**config.mk**
```make
export PLATFORM = asap7
export DESIGN_NAME = br_resolve_unit
export DESIGN_NICKNAME = d
export VERILOG_FILES = /design/src/rtl/br_resolve_unit_pkg.sv /design/src/rtl/br_resolve_unit_sync_fifo.sv /design/src/rtl/br_resolve_unit.sv
export SDC_FILE = /design/constraint.sdc
export NUM_CORES = 1
export LEC_CHECK = 0
export ABC_AREA = 1
export BUFFER_PORTS_ARGS = -buffer_cell BUFx4_ASAP7_75t_R
export CORE_MARGIN = 2.5
export CORE_UTILIZATION = 59
export CORNER = WC
export CTS_CLUSTER_DIAMETER = 30
export DETAILED_ROUTE_END_ITERATION = 10
export PLACE_DENSITY = 0.82
export SYNTH_ARGS = -nofsm -noshare
export SYNTH_HDL_FRONTEND = slang
export SYNTH_SLANG_ARGS = --single-unit
```
**constraint.sdc**
```tcl
# times in ps, capacitances in fF
create_clock -name clk -period 480 [get_ports clk]
set_input_delay 72 -clock clk [delete_from_list [all_inputs] [get_ports clk]]
set_output_delay 72 -clock clk [all_outputs]
set_load 1 [all_outputs]
```
**src/rtl/br_resolve_unit_pkg.sv**
```systemverilog
// Shared types for the branch predictor and its training producer.
// Address width, BrInfo update bundle and resolve-unit FSM states.
package br_resolve_unit_pkg;

  localparam int ADDR_W = 32;

  typedef logic [ADDR_W-1:0] addr_t;

  typedef struct packed {
    addr_t pc;
    logic  is_br;
    logic  taken;
  } br_entry_t;

  typedef struct packed {
    logic  valid;
    addr_t pc;
    logic  is_br;
    logic  taken;
  } br_info_t;

  typedef enum logic [1:0] {
    RUN,
    REDIRECT,
    WAIT_FLUSH
  } rs_state_e;

endpackage

```
**src/rtl/br_resolve_unit_sync_fifo.sv**
```systemverilog
// Small in-order FIFO with combinational head read.
// Write while full is legal only when a read happens in the same cycle.
module br_resolve_unit_sync_fifo #(
  parameter int  DEPTH = 4,
  parameter type T     = logic
) (
  input  logic                       clk,
  input  logic                       reset,
  input  logic                       wr_en,
  input  T                           wr_data,
  input  logic                       rd_en,
  output T                           rd_data,
  output logic                       full,
  output logic                       empty,
  output logic [$clog2(DEPTH+1)-1:0] count
);

  localparam int PW = $clog2(DEPTH);
  localparam int CW = $clog2(DEPTH+1);

  T              mem_q [DEPTH];
  logic [PW-1:0] wr_ptr_q, wr_ptr_d;
  logic [PW-1:0] rd_ptr_q, rd_ptr_d;
  logic [CW-1:0] count_q, count_d;

  always_comb begin
    wr_ptr_d = wr_ptr_q;
    rd_ptr_d = rd_ptr_q;
    count_d  = count_q + CW'(wr_en) - CW'(rd_en);
    if (wr_en) wr_ptr_d = wr_ptr_q + PW'(1);
    if (rd_en) rd_ptr_d = rd_ptr_q + PW'(1);
  end

  always_ff @(posedge clk) begin
    if (reset) begin
      wr_ptr_q <= '0;
      rd_ptr_q <= '0;
      count_q  <= '0;
    end else begin
      wr_ptr_q <= wr_ptr_d;
      rd_ptr_q <= rd_ptr_d;
      count_q  <= count_d;
    end
  end

  always_ff @(posedge clk) begin
    if (wr_en) mem_q[wr_ptr_q] <= wr_data;
  end

  assign rd_data = mem_q[rd_ptr_q];
  assign full    = (count_q == CW'(DEPTH));
  assign empty   = (count_q == '0);
  assign count   = count_q;

endmodule

```
**src/rtl/br_resolve_unit.sv**
```systemverilog
// Buffers resolved branches, trains the predictor one BrInfo per cycle,
// and raises a one-cycle redirect on direction mispredicts.
module br_resolve_unit
  import br_resolve_unit_pkg::*;
#(
  parameter int DEPTH      = 4,
  parameter int PERF_WIDTH = 16
) (
  input  logic                  clk,
  input  logic                  reset,
  input  logic                  exe_valid,
  output logic                  exe_ready,
  input  addr_t                 exe_pc,
  input  logic                  exe_is_br,
  input  logic                  exe_taken,
  input  logic                  exe_pred_taken,
  input  addr_t                 exe_target,
  input  logic                  upd_stall,
  output br_info_t              brinfo,
  output logic                  redirect_valid,
  output addr_t                 redirect_pc,
  input  logic                  flush_done,
  output logic [PERF_WIDTH-1:0] perf_br_count,
  output logic [PERF_WIDTH-1:0] perf_mispred_count
);

  localparam int CW = $clog2(DEPTH+1);

  logic          full, empty;
  logic [CW-1:0] count;
  br_entry_t     head, in_entry;
  logic          accept, deq, bypass, enq, mis;
  addr_t         fix_pc;

  rs_state_e             state_q, state_d;
  addr_t                 redirect_pc_q, redirect_pc_d;
  br_info_t              brinfo_q, brinfo_d;
  logic [PERF_WIDTH-1:0] perf_br_q, perf_br_d;
  logic [PERF_WIDTH-1:0] perf_mis_q, perf_mis_d;

  assign deq       = !empty && !upd_stall;
  assign exe_ready = !full || deq || (state_q == WAIT_FLUSH);
  assign accept    = exe_valid && exe_ready && (state_q != WAIT_FLUSH);
  // Empty FIFO: skip it so the update lands one cycle after accept.
  assign bypass    = accept && (count == '0) && !upd_stall;
  assign enq       = accept && !bypass;

  assign in_entry.pc    = exe_pc;
  assign in_entry.is_br = exe_is_br;
  assign in_entry.taken = exe_is_br && exe_taken;

  assign mis = (exe_is_br && (exe_taken != exe_pred_taken)) ||
               (!exe_is_br && exe_pred_taken);
  assign fix_pc = (exe_is_br && exe_taken) ? exe_target
                                           : exe_pc + addr_t'(4);

  br_resolve_unit_sync_fifo #(
    .DEPTH (DEPTH),
    .T     (br_entry_t)
  ) u_fifo (
    .clk     (clk),
    .reset   (reset),
    .wr_en   (enq),
    .wr_data (in_entry),
    .rd_en   (deq),
    .rd_data (head),
    .full    (full),
    .empty   (empty),
    .count   (count)
  );

  always_comb begin
    brinfo_d = '0;
    if (deq) begin
      brinfo_d = '{valid: 1'b1, pc: head.pc,
                   is_br: head.is_br, taken: head.taken};
    end else if (bypass) begin
      brinfo_d = '{valid: 1'b1, pc: in_entry.pc,
                   is_br: in_entry.is_br, taken: in_entry.taken};
    end
  end

  always_comb begin
    state_d       = state_q;
    redirect_pc_d = redirect_pc_q;
    case (state_q)
      RUN: begin
        if (accept && mis) begin
          state_d       = REDIRECT;
          redirect_pc_d = fix_pc;
        end
      end
      REDIRECT:   state_d = flush_done ? RUN : WAIT_FLUSH;
      WAIT_FLUSH: if (flush_done) state_d = RUN;
      default:    state_d = RUN;
    endcase
  end

  always_comb begin
    perf_br_d  = perf_br_q;
    perf_mis_d = perf_mis_q;
    if (accept && exe_is_br && !(&perf_br_q))
      perf_br_d = perf_br_q + PERF_WIDTH'(1);
    if (accept && mis && !(&perf_mis_q))
      perf_mis_d = perf_mis_q + PERF_WIDTH'(1);
  end

  always_ff @(posedge clk) begin
    if (reset) begin
      state_q       <= RUN;
      redirect_pc_q <= '0;
      brinfo_q      <= '0;
      perf_br_q     <= '0;
      perf_mis_q    <= '0;
    end else begin
      state_q       <= state_d;
      redirect_pc_q <= redirect_pc_d;
      brinfo_q      <= brinfo_d;
      perf_br_q     <= perf_br_d;
      perf_mis_q    <= perf_mis_d;
    end
  end

  assign brinfo             = brinfo_q;
  assign redirect_valid     = (state_q == REDIRECT);
  assign redirect_pc        = redirect_pc_q;
  assign perf_br_count      = perf_br_q;
  assign perf_mispred_count = perf_mis_q;

endmodule

```
==> impl_metrics.py, run 1 <==
metrics = {
    "run_status": {
        "outcome": "finished, final reports clean",
    },
    "critical_path": {
        "crit_family": "simple AND/OR/NAND/NOR gates",
        "worst_setup_path_end_kind": "flop",
        "crit_path_top_delay_cell": "DFFHQNx1",
        "path_buf_inv": 2,
        "slowest_delay_ps": 88,
        "crit_required_ps": 605,
        "cp_max_fo": 26,
        "cp-startpoint": "state_q[1]$_SDFFE_PP0P_",
        "path_cells": "INVx2 -> NAND2x1 -> OA211x2 -> NAND2x2 -> NOR2x2 -> BUFx5 -> NOR2x1 -> AO21x1",
        "r2r-start": "state_q[1]$_SDFFE_PP0P_",
        "cp-start-kind": "flop",
        "critPathKind": "reg -> reg",
        "crit_arrival_ps": 585,
    },
    "cts": {
        "cts_tree": "done",
        "clk-insertion-delay-late_ps": 153,
        "path_clk_slew_ps": 24,
        "cts_max_level": 1,
        "clock_sinks": 246,
        "cts-root-buf": "BUFx4",
        "ctsResizeCount": 0,
        "cts_buffers": 31,
        "cts.path.max_buffers": 3,
    },
    "logic_synthesis": {
        "postSynthCellCount": 1488,
        "ys.flop_type": "DFFHQNx1",
        "yosys-top-cells-area": "DFFHQNx1 39%, AO21x1 16%, NOR2x1 11%",
        "yosysTopAreaCellShare": 0.392,
        "synth.most_common_cell": "AO21x1",
        "yosys.area.top_type": "DFFHQNx1",
        "seq_area_frac_synth": 0.392,
        "synth_cell_types": 27,
        "synth_common_cells": "344 x AO21x1, 246 x DFFHQNx1, 231 x NOR2x1, 127 x INVx1, 112 x NAND2x1",
        "synthArstFlopShare": 0,
        "synth_area_um2": 183,
        "synth_area_per_cell_um2": 0.123,
        "ys_ff_latch": 246,
        "mappedNetlistNets": 1561,
        "yosys_warnings": 1,
    },
    "pwr": {
        "power_uw": 1950,
        "p_leak_uw": 2.76,
        "vdd_drop_max_mv": 3.74,
        "p_per_area_nw_per_um2": 9060,
    },
    "floorplanning": {
        "fp.dieW_um": 22.6,
        "die-area_um2": 511,
        "num_rows": 64,
        "start_util": 0.603,
        "die_h_um": 22.6,
        "ios": 173,
        "core_um2": 303,
    },
    "layout": {
        "final_core_util": 0.711,
        "num-nets-final": 1815,
        "syn_to_final_growth_pct": 17.9,
        "drive_gt1_frac": 0.301,
        "antenna_cells": 0,
        "fin_area_um2": 216,
        "fillers": 1521,
    },
    "job": {
        "maxCapViolCount": 0,
    },
    "placed_design": {
        "gp_congestion": 0.562,
        "pre_cts_ws_ps": 29.2,
        "place_area_um2": 198,
        "io_buffers": 172,
        "dp_hpwl_um": 2850,
    },
    "routing": {
        "drt_iter0_drc": 258,
        "dr.pass1.iters": 4,
        "num_vias": 13200,
        "wire_per_inst_um": 2.17,
        "ant_nets": 0,
        "viasPerCell": 6.97,
        "routed_wl_um": 4110,
        "drc": 0,
    },
    "sta": {
        "skew_ps": 13.3,
        "period_share": 0.958,
        "fmax_mhz": 2170,
        "tightest_slew_ps": 220,
        "hold_ws_ps": 8.03,
        "finalSetupViolations": 0,
        "hold_viol": 0,
        "timing.final.ws_setup_ps": 20.0,
        "relSlewSlack": 0.312,
        "drv_slew": 0,
        "period_minus_slack_ps": 460,
    },
    "grt": {
        "use_m2": 0.211,
        "m3_usage": 0.197,
        "gr-total-overflow": 0,
        "grt_use_total": 0.0946,
        "busiest_layer": "M2",
        "grt_pass1_vias": 12300,
        "grt_max_degree": 59,
        "grt_pass1_wl_um": 6390,
        "grt_util_m4": 0.0275,
    },
    "min_path": {
        "min_path_type": "in -> reg",
        "worstHoldStart": "reset",
    },
}
-- worst register-to-register path, delay by kind of cell, from the launching register on --
| kind | cells | stage delay (ps) |
|---|---|---|
| AOI/OAI and AO/OA | 2 | 111 |
| DFF | 1 | 88 |
| buffers and inverters | 2 | 87 |
| and+or+nand+nor | 4 | 147 |
-- area by class of cell --
type | instances | area [um^2] | share of cell area
Multi-Input combinational cell | 994 | 95.5 | 0.443
Sequential cell | 246 | 71.8 | 0.333
Timing Repair Buffer | 333 | 30.2 | 0.140
Clock buffer | 52 | 7.93 | 0.0368
Inverter | 136 | 6.15 | 0.0286
Tap cell | 128 | 3.73 | 0.0173
Clock inverter | 2 | 0.219 | 0.00101
-- worst paths after layout --
kind | cells past startpoint | to | slack, ps
min reg2reg | 1 | perf_br_count[1]$_SDFFE_PP0P_ | 89
min | 3 | u_fifo.count[0]$_SDFF_PP0_ | 8
max reg2reg | 8 | u_fifo.mem_q[3][24]$_DFFE_PP_ | 20
max | 8 | u_fifo.mem_q[3][24]$_DFFE_PP_ | 20
-- power by group --
part | leakage, uW | switching (uW) | internal (uW)
clock | 0.150 | 172 | 244
combinational | 1.90 | 297 | 361
sequential | 0.717 | 101 | 775
-- cells in the final DEF, fill, tap and decap left out, types with 5 or more instances in the layout --
cell	netlist	layout
NOR3x1	5	5
NAND3x1	9	9
INVx2	9	12
AND2x2	54	54
BUFx2	81	146
OR3x1	5	5
NAND2x1	112	112
DFFHQNx1	246	244
OA21x2	24	24
OAI21x1	26	26
BUFx4	0	175
BUFx8	0	28
AOI21x1	105	105
BUFx6f	16	6
BUFx5	0	7
NOR2x2	13	13
XNOR2x2	15	15
BUFx4f	0	7
AO21x1	344	344
XOR2x2	12	12
NOR2x1	231	231
INVx1	127	123
AND3x1	23	23
BUFx3	15	11
-- repair_timing --
item / in CTS / in global routing
hold buffers: 99 / 21
setup buffers: 0 / 3
endpoints found under the hold margin: 185 / 77
setup endpoints to repair: 0 / 7
-- through the flow --
| step | setup TNS [ps] | cells |
|---|---|---|
| 2_1_floorplan | 0 | 1488 |
| 3_3_place_gp | 0 | 1714 |
| 3_5_place_dp | 0 | 1714 |
| 4_1_cts | 0 | 1867 |
| 5_1_grt | -1.59 | 1891 |
| 6_report | 0 | 1891 |
-- cell families (layout without fill, tap and decap cells) --
logic type | count (synthesis) | count (layout) | synth area share
buffers and inverters | 248 | 523 | 0.0855
XOR/XNOR | 27 | 27 | 0.0237
AND/OR/NAND/NOR | 460 | 460 | 0.232
AO/OA/AOI/OAI | 506 | 506 | 0.266
flip-flops | 246 | 246 | 0.392
adder cells (fa/ha/maj) | 1 | 1 | 0.00112
-- flip-flops by register name, indices dropped and copies added, names as in the netlist, named ones only --
register and count:
u_fifo.count 3, u_fifo.wr_ptr_q 2, state_q 2, perf_br_count 16, redirect_pc 32, u_fifo.mem_q 136
perf_mispred_count 16, brinfo 35, u_fifo.rd_ptr_q 2
-- routing by layer --
layer	share of wire	wire length [um]	vias to the layer above
M7	0	0	-
M1	-	-	5298
M5	0.034	141	0
M3	0.49	2020	753
M4	0.11	440	137
M6	0	0	0
M2	0.37	1500	6995
Note: power is estimated with default switching activity, not from simulation.
==> run 2, diff against run 1 <==
Clock period 480 ps to 500 ps, I/O delays scaled along.
==> run 2 against run 1 <==
  * Setup slack improved by 1.4 ps
  * Wire length fell by 2.1%
  * Non-clock buffer count fell by 48
  * Clock skew fell by 1.6 ps
  * Critical path depth rose by 1
  * Sequential cell count did not move
  * Total power fell by 5.8%
==> impl_metrics.py, run 2 (synthesis gave the netlist of run 1 again) <==
metrics = {
    "routing": {
        "ant_nets": 0,
        "drc": 0,
        "drt_iter0_drc": 206,
        "wire_per_inst_um": 2.18,
        "routed_wl_um": 4020,
        "num_vias": 13000,
        "viasPerCell": 7.08,
        "dr.pass1.iters": 4,
    },
    "layout": {
        "fin_area_um2": 212,
        "syn_to_final_growth_pct": 15.8,
        "num-nets-final": 1766,
        "antenna_cells": 0,
        "top_register": "u_fifo.mem_q",
        "stdcell_count": 1843,
        "drive_gt1_frac": 0.282,
        "largest_reg_flops": 136,
        "final_cell_mix": "344 x AO21x1, 244 x DFFHQNx1, 231 x NOR2x1",
        "final_common_cell": "AO21x1",
    },
    "cts": {
        "path_clk_slew_ps": 22,
        "clock_sinks": 246,
        "clk-insertion-delay-late_ps": 147,
        "cts_buffers": 30,
        "cts-root-buf": "BUFx4",
        "cts_max_level": 1,
        "cts_tree": "done",
        "cts.path.max_buffers": 3,
    },
    "sta": {
        "hold_ws_ps": 12.0,
        "tightest_slew_ps": 212,
        "period_minus_slack_ps": 479,
        "finalSetupViolations": 0,
        "rsz0062_at_grt": "no",
        "drv_slew": 0,
        "skew_ps": 11.7,
        "relSlewSlack": 0.336,
        "timing.final.ws_setup_ps": 21.5,
        "fmax_mhz": 2090,
        "period_share": 0.957,
        "hold_viol": 0,
        "finalSetupTns_ps": 0,
    },
    "floorplanning": {
        "start_util": 0.603,
        "num_rows": 64,
        "die_h_um": 22.6,
        "core_um2": 303,
        "fp.dieW_um": 22.6,
        "ios": 173,
        "die-area_um2": 511,
    },
    "critical_path": {
        "cp-start-kind": "flop",
        "worst_setup_path_end_kind": "flop",
        "crit_path_top_delay_cell": "DFFHQNx1",
        "cp_max_fo": 28,
        "critPathKind": "reg -> reg",
        "path_buf_inv": 4,
        "crit_arrival_ps": 601,
        "crit_family": "buffers and inverters",
        "crit_required_ps": 623,
        "slowest_delay_ps": 94,
        "path_cells": "INVx1 -> NAND2x1 -> OA211x2 -> BUFx2 -> NAND3x1 -> BUFx10 -> AOI21x1 -> AOI21x1 -> BUFx2",
    },
    "grt": {
        "grt_use_total": 0.0927,
        "grt_pass1_vias": 12100,
        "grt_pass1_wl_um": 6280,
        "grt_max_degree": 59,
        "gr-total-overflow": 0,
    },
    "pwr": {
        "vdd_drop_max_mv": 3.14,
        "p_leak_uw": 2.71,
        "p_per_area_nw_per_um2": 8680,
    },
    "job": {
        "maxCapViolCount": 0,
    },
    "placed_design": {
        "dp_hpwl_um": 2840,
        "placedCellCount": 1707,
        "io_buffers": 172,
        "pre_cts_ws_ps": 23.2,
        "place_area_um2": 198,
        "gp_congestion": 0.560,
    },
    "run_status": {
        "outcome": "finished, final reports clean",
    },
    "min_path": {
        "min_path_type": "in -> reg",
    },
}
-- run 2: worst paths after layout --
check	to	slack [ps]	cells past startpoint	start
max	redirect_pc[24]$_SDFFE_PP0P_	21	9	u_fifo.count[2]$_SDFF_PP0_
min	u_fifo.mem_q[0][7]$_DFFE_PP_	12	3	exe_pc[5]
max reg2reg	redirect_pc[24]$_SDFFE_PP0P_	21	9	u_fifo.count[2]$_SDFF_PP0_
min reg2reg	perf_br_count[1]$_SDFFE_PP0P_	88	1	perf_br_count[1]$_SDFFE_PP0P_
-- run 2: per-stage QoR --
step                total power [uW]  utilization
global placement                1460        0.653
finish                          1840        0.698
global route                    1900        0.698
detailed placement              1470        0.653
floorplan                       1370            -
CTS                             1840        0.696
-- run 2: power breakdown --
part | total [uW] | internal (uW) | switching [uW]
sequential | 840 | 744 | 95.5
combinational | 629 | 344 | 283
clock | 370 | 212 | 158
total | 1840 | 1300 | 536
-- run 2: worst reg2reg max path, delay by kind of cell (launching register included) --
| kind | cells | stage delay (ps) |
|---|---|---|
| flops | 1 | 94 |
| buf+inv | 4 | 173 |
| simple gates | 2 | 71 |
| compound gates | 3 | 119 |
-- run 2: layout make-up --
| class | instances | area [um^2] |
|---|---|---|
| inverters | 136 | 6.15 |
| multi-input cells | 994 | 95.5 |
| fillers | 1542 | 91.5 |
| flip-flops and latches | 246 | 71.8 |
| well taps | 128 | 3.73 |
| clock inverters | 1 | 0.0729 |
| repair buffers | 285 | 27.1 |
| clock buffers | 53 | 7.42 |
-- run 2: routing by layer --
layer / routed length (um) / global-route usage
M7: 0 / 0
M6: 0 / 0
M5: 169 / 0.0232
M4: 405 / 0.0262
M3: 1960 / 0.190
M2: 1490 / 0.208
-- run 2: timing repair --
action,in CTS,in global routing
setup buffers,0,3
hold buffers,76,3
setup endpoints to repair,0,3
endpoints found under the hold margin,165,4
resized for setup,0,2
==> run 3, diff against run 2 <==
Settings changed: REMOVE_ABC_BUFFERS from default to 1.
==> run 3 against run 2 <==
  * Sequential share of layout area shrank 0.41 points
  * Global-route usage grew 0.17 points
  * Combinational power grew 0.6%
  * Clock power grew 12%
  * Wire length grew 2.8%
  * Core utilization grew 0.85 points
  * Setup slack gained 9.9 ps
  * Maximum frequency grew 2.1%
  * Clock skew grew 1.9 ps
  * Clock-buffer cell count grew 1
  * Sequential cell count is the same
  * Register-to-register slack gained 9.9 ps
==> impl_metrics.py, run 3 (synthesis gave the netlist of run 1 again) <==
metrics = {
    "run_status": {
        "outcome": "finished, final reports clean",
    },
    "grt": {
        "grt_pass1_vias": 12300,
        "grt_use_total": 0.0944,
        "grt_max_degree": 66,
        "grt_pass1_wl_um": 6370,
        "gr-total-overflow": 0,
    },
    "routing": {
        "ant_nets": 0,
        "drt_iter0_drc": 297,
        "drc": 0,
        "num_vias": 13200,
        "dr.pass1.iters": 4,
        "routed_wl_um": 4130,
        "wire_per_inst_um": 2.21,
        "viasPerCell": 7.07,
    },
    "pwr": {
        "p_sw_frac": 0.292,
        "p_int_uw": 1330,
        "p_sw_uw": 553,
        "p_leak_uw": 2.74,
        "p_per_area_nw_per_um2": 8820,
        "power_frac_clock": 0.220,
        "comb_power_share": 0.335,
        "vdd_drop_max_mv": 2.84,
        "seqPwrFrac": 0.445,
    },
    "min_path": {
        "min_path_type": "in -> reg",
        "whs_path_depth": 4,
    },
    "layout": {
        "largest_reg_flops": 136,
        "antenna_cells": 0,
        "final_cell_mix": "344 x AO21x1, 244 x DFFHQNx1, 231 x NOR2x1",
        "final_common_cell": "AO21x1",
        "syn_to_final_growth_pct": 17.2,
        "fillers": 1522,
        "seqCellArea_um2": 71.8,
        "multi_input_area_um2": 95.5,
        "drive_gt1_frac": 0.292,
        "top_register": "u_fifo.mem_q",
        "fin_area_um2": 214,
        "num-nets-final": 1788,
    },
    "floorplanning": {
        "fp.dieW_um": 22.6,
        "start_util": 0.603,
        "die_h_um": 22.6,
        "num_rows": 64,
        "die-area_um2": 511,
        "ios": 173,
        "core_um2": 303,
    },
    "sta": {
        "period_share": 0.937,
        "drv_slew": 0,
        "rsz0062_at_grt": "no",
        "fmax_mhz": 2130,
        "skew_ps": 13.6,
        "timing.final.ws_setup_ps": 31.4,
        "hold_viol": 0,
        "relSlewSlack": 0.297,
        "finalSetupTns_ps": 0,
        "hold_ws_ps": 9.03,
        "period_minus_slack_ps": 469,
        "tightest_slew_ps": 225,
        "finalSetupViolations": 0,
    },
    "cts": {
        "clk-insertion-delay-late_ps": 153,
        "cts-root-buf": "BUFx4",
        "ctsResizeCount": 0,
        "cts_max_level": 1,
        "path_clk_slew_ps": 24,
        "cts.path.max_buffers": 3,
        "cts_tree": "done",
        "cts_buffers": 31,
        "clock_sinks": 246,
    },
    "critical_path": {
        "r2r_cells": 8,
        "worst_setup_path_end_kind": "flop",
        "cp_max_fo": 28,
        "crit_arrival_ps": 597,
        "critPathKind": "reg -> reg",
        "cp-start-kind": "flop",
        "crit_required_ps": 628,
    },
    "placed_design": {
        "io_buffers": 172,
        "place_area_um2": 198,
        "pre_cts_ws_ps": 36.1,
        "dp_hpwl_um": 2880,
        "gp_congestion": 0.568,
    },
    "job": {
        "maxCapViolCount": 0,
    },
}
run 3: changes by cell type in the layout (fill, tap and decap cells not counted), sizes merged:
cell / previous run / this run
CKINVDC: 0 / 1
INV: 137 / 138
BUF: 338 / 360
run 3: final cells by class:
class | instances | share of cell area
Multi-Input combinational cell | 994 | 0.446
Timing Repair Buffer | 306 | 0.132
Tap cell | 128 | 0.0174
Clock buffer | 54 | 0.0390
Inverter | 136 | 0.0287
Clock inverter | 3 | 0.00218
Sequential cell | 246 | 0.335
run 3: power by group through the flow:
stage | clock network, uW | registers, uW | logic [uW]
4_1_cts | 418 | 841 | 632
5_1_grt | 435 | 850 | 666
6_report | 415 | 842 | 633
3_5_place_dp | 0 | 856 | 620
3_3_place_gp | 0 | 855 | 613
2_1_floorplan | 0 | 854 | 497
run 3: critical path, cell delays in order, from the launching register on:
cell and delay [ps]:
DFFHQNx1 94, INVx1 25, NAND2x1 20, OA211x2 76
NAND2x2 60, NOR2x2 31, BUFx3 67, NOR2x1 26
AO21x1 30
run 3: final timing paths:
| path | start | end | slack, ps |
|---|---|---|---|
| setup / recovery | u_fifo.count[2]$_SDFF_PP0_ | u_fifo.mem_q[2][13]$_DFFE_PP_ | 31 |
| setup reg to reg | u_fifo.count[2]$_SDFF_PP0_ | u_fifo.mem_q[2][13]$_DFFE_PP_ | 31 |
| hold reg to reg | perf_br_count[1]$_SDFFE_PP0P_ | perf_br_count[1]$_SDFFE_PP0P_ | 88 |
| hold / removal | exe_target[23] | redirect_pc[23]$_SDFFE_PP0P_ | 9 |
run 3: metrics by stage:
stage | std cells | power, uW | util
6_report | 1867 | 1890 | 0.707
5_1_grt | 1867 | 1950 | 0.707
4_1_cts | 1846 | 1890 | 0.702
3_5_place_dp | 1706 | 1480 | 0.653
3_3_place_gp | 1706 | 1470 | 0.653
2_1_floorplan | 1376 | 1350 | -
run 3: what timing repair did:
| action | 4_1_cts | 5_1_grt |
|---|---|---|
| hold buffers | 83 | 21 |
| hold endpoints to repair | 183 | 67 |
| setup buffers | 0 | 0 |
run 3: metal layers:
layer  up-vias  global-route usage  wire [um]
M7           -                   0          0
M6           0                   0          0
M5           0              0.0206        152
M4         135              0.0304        501
M3         806               0.192       1940
M2        7006               0.214       1530
M1        5247                   -          -
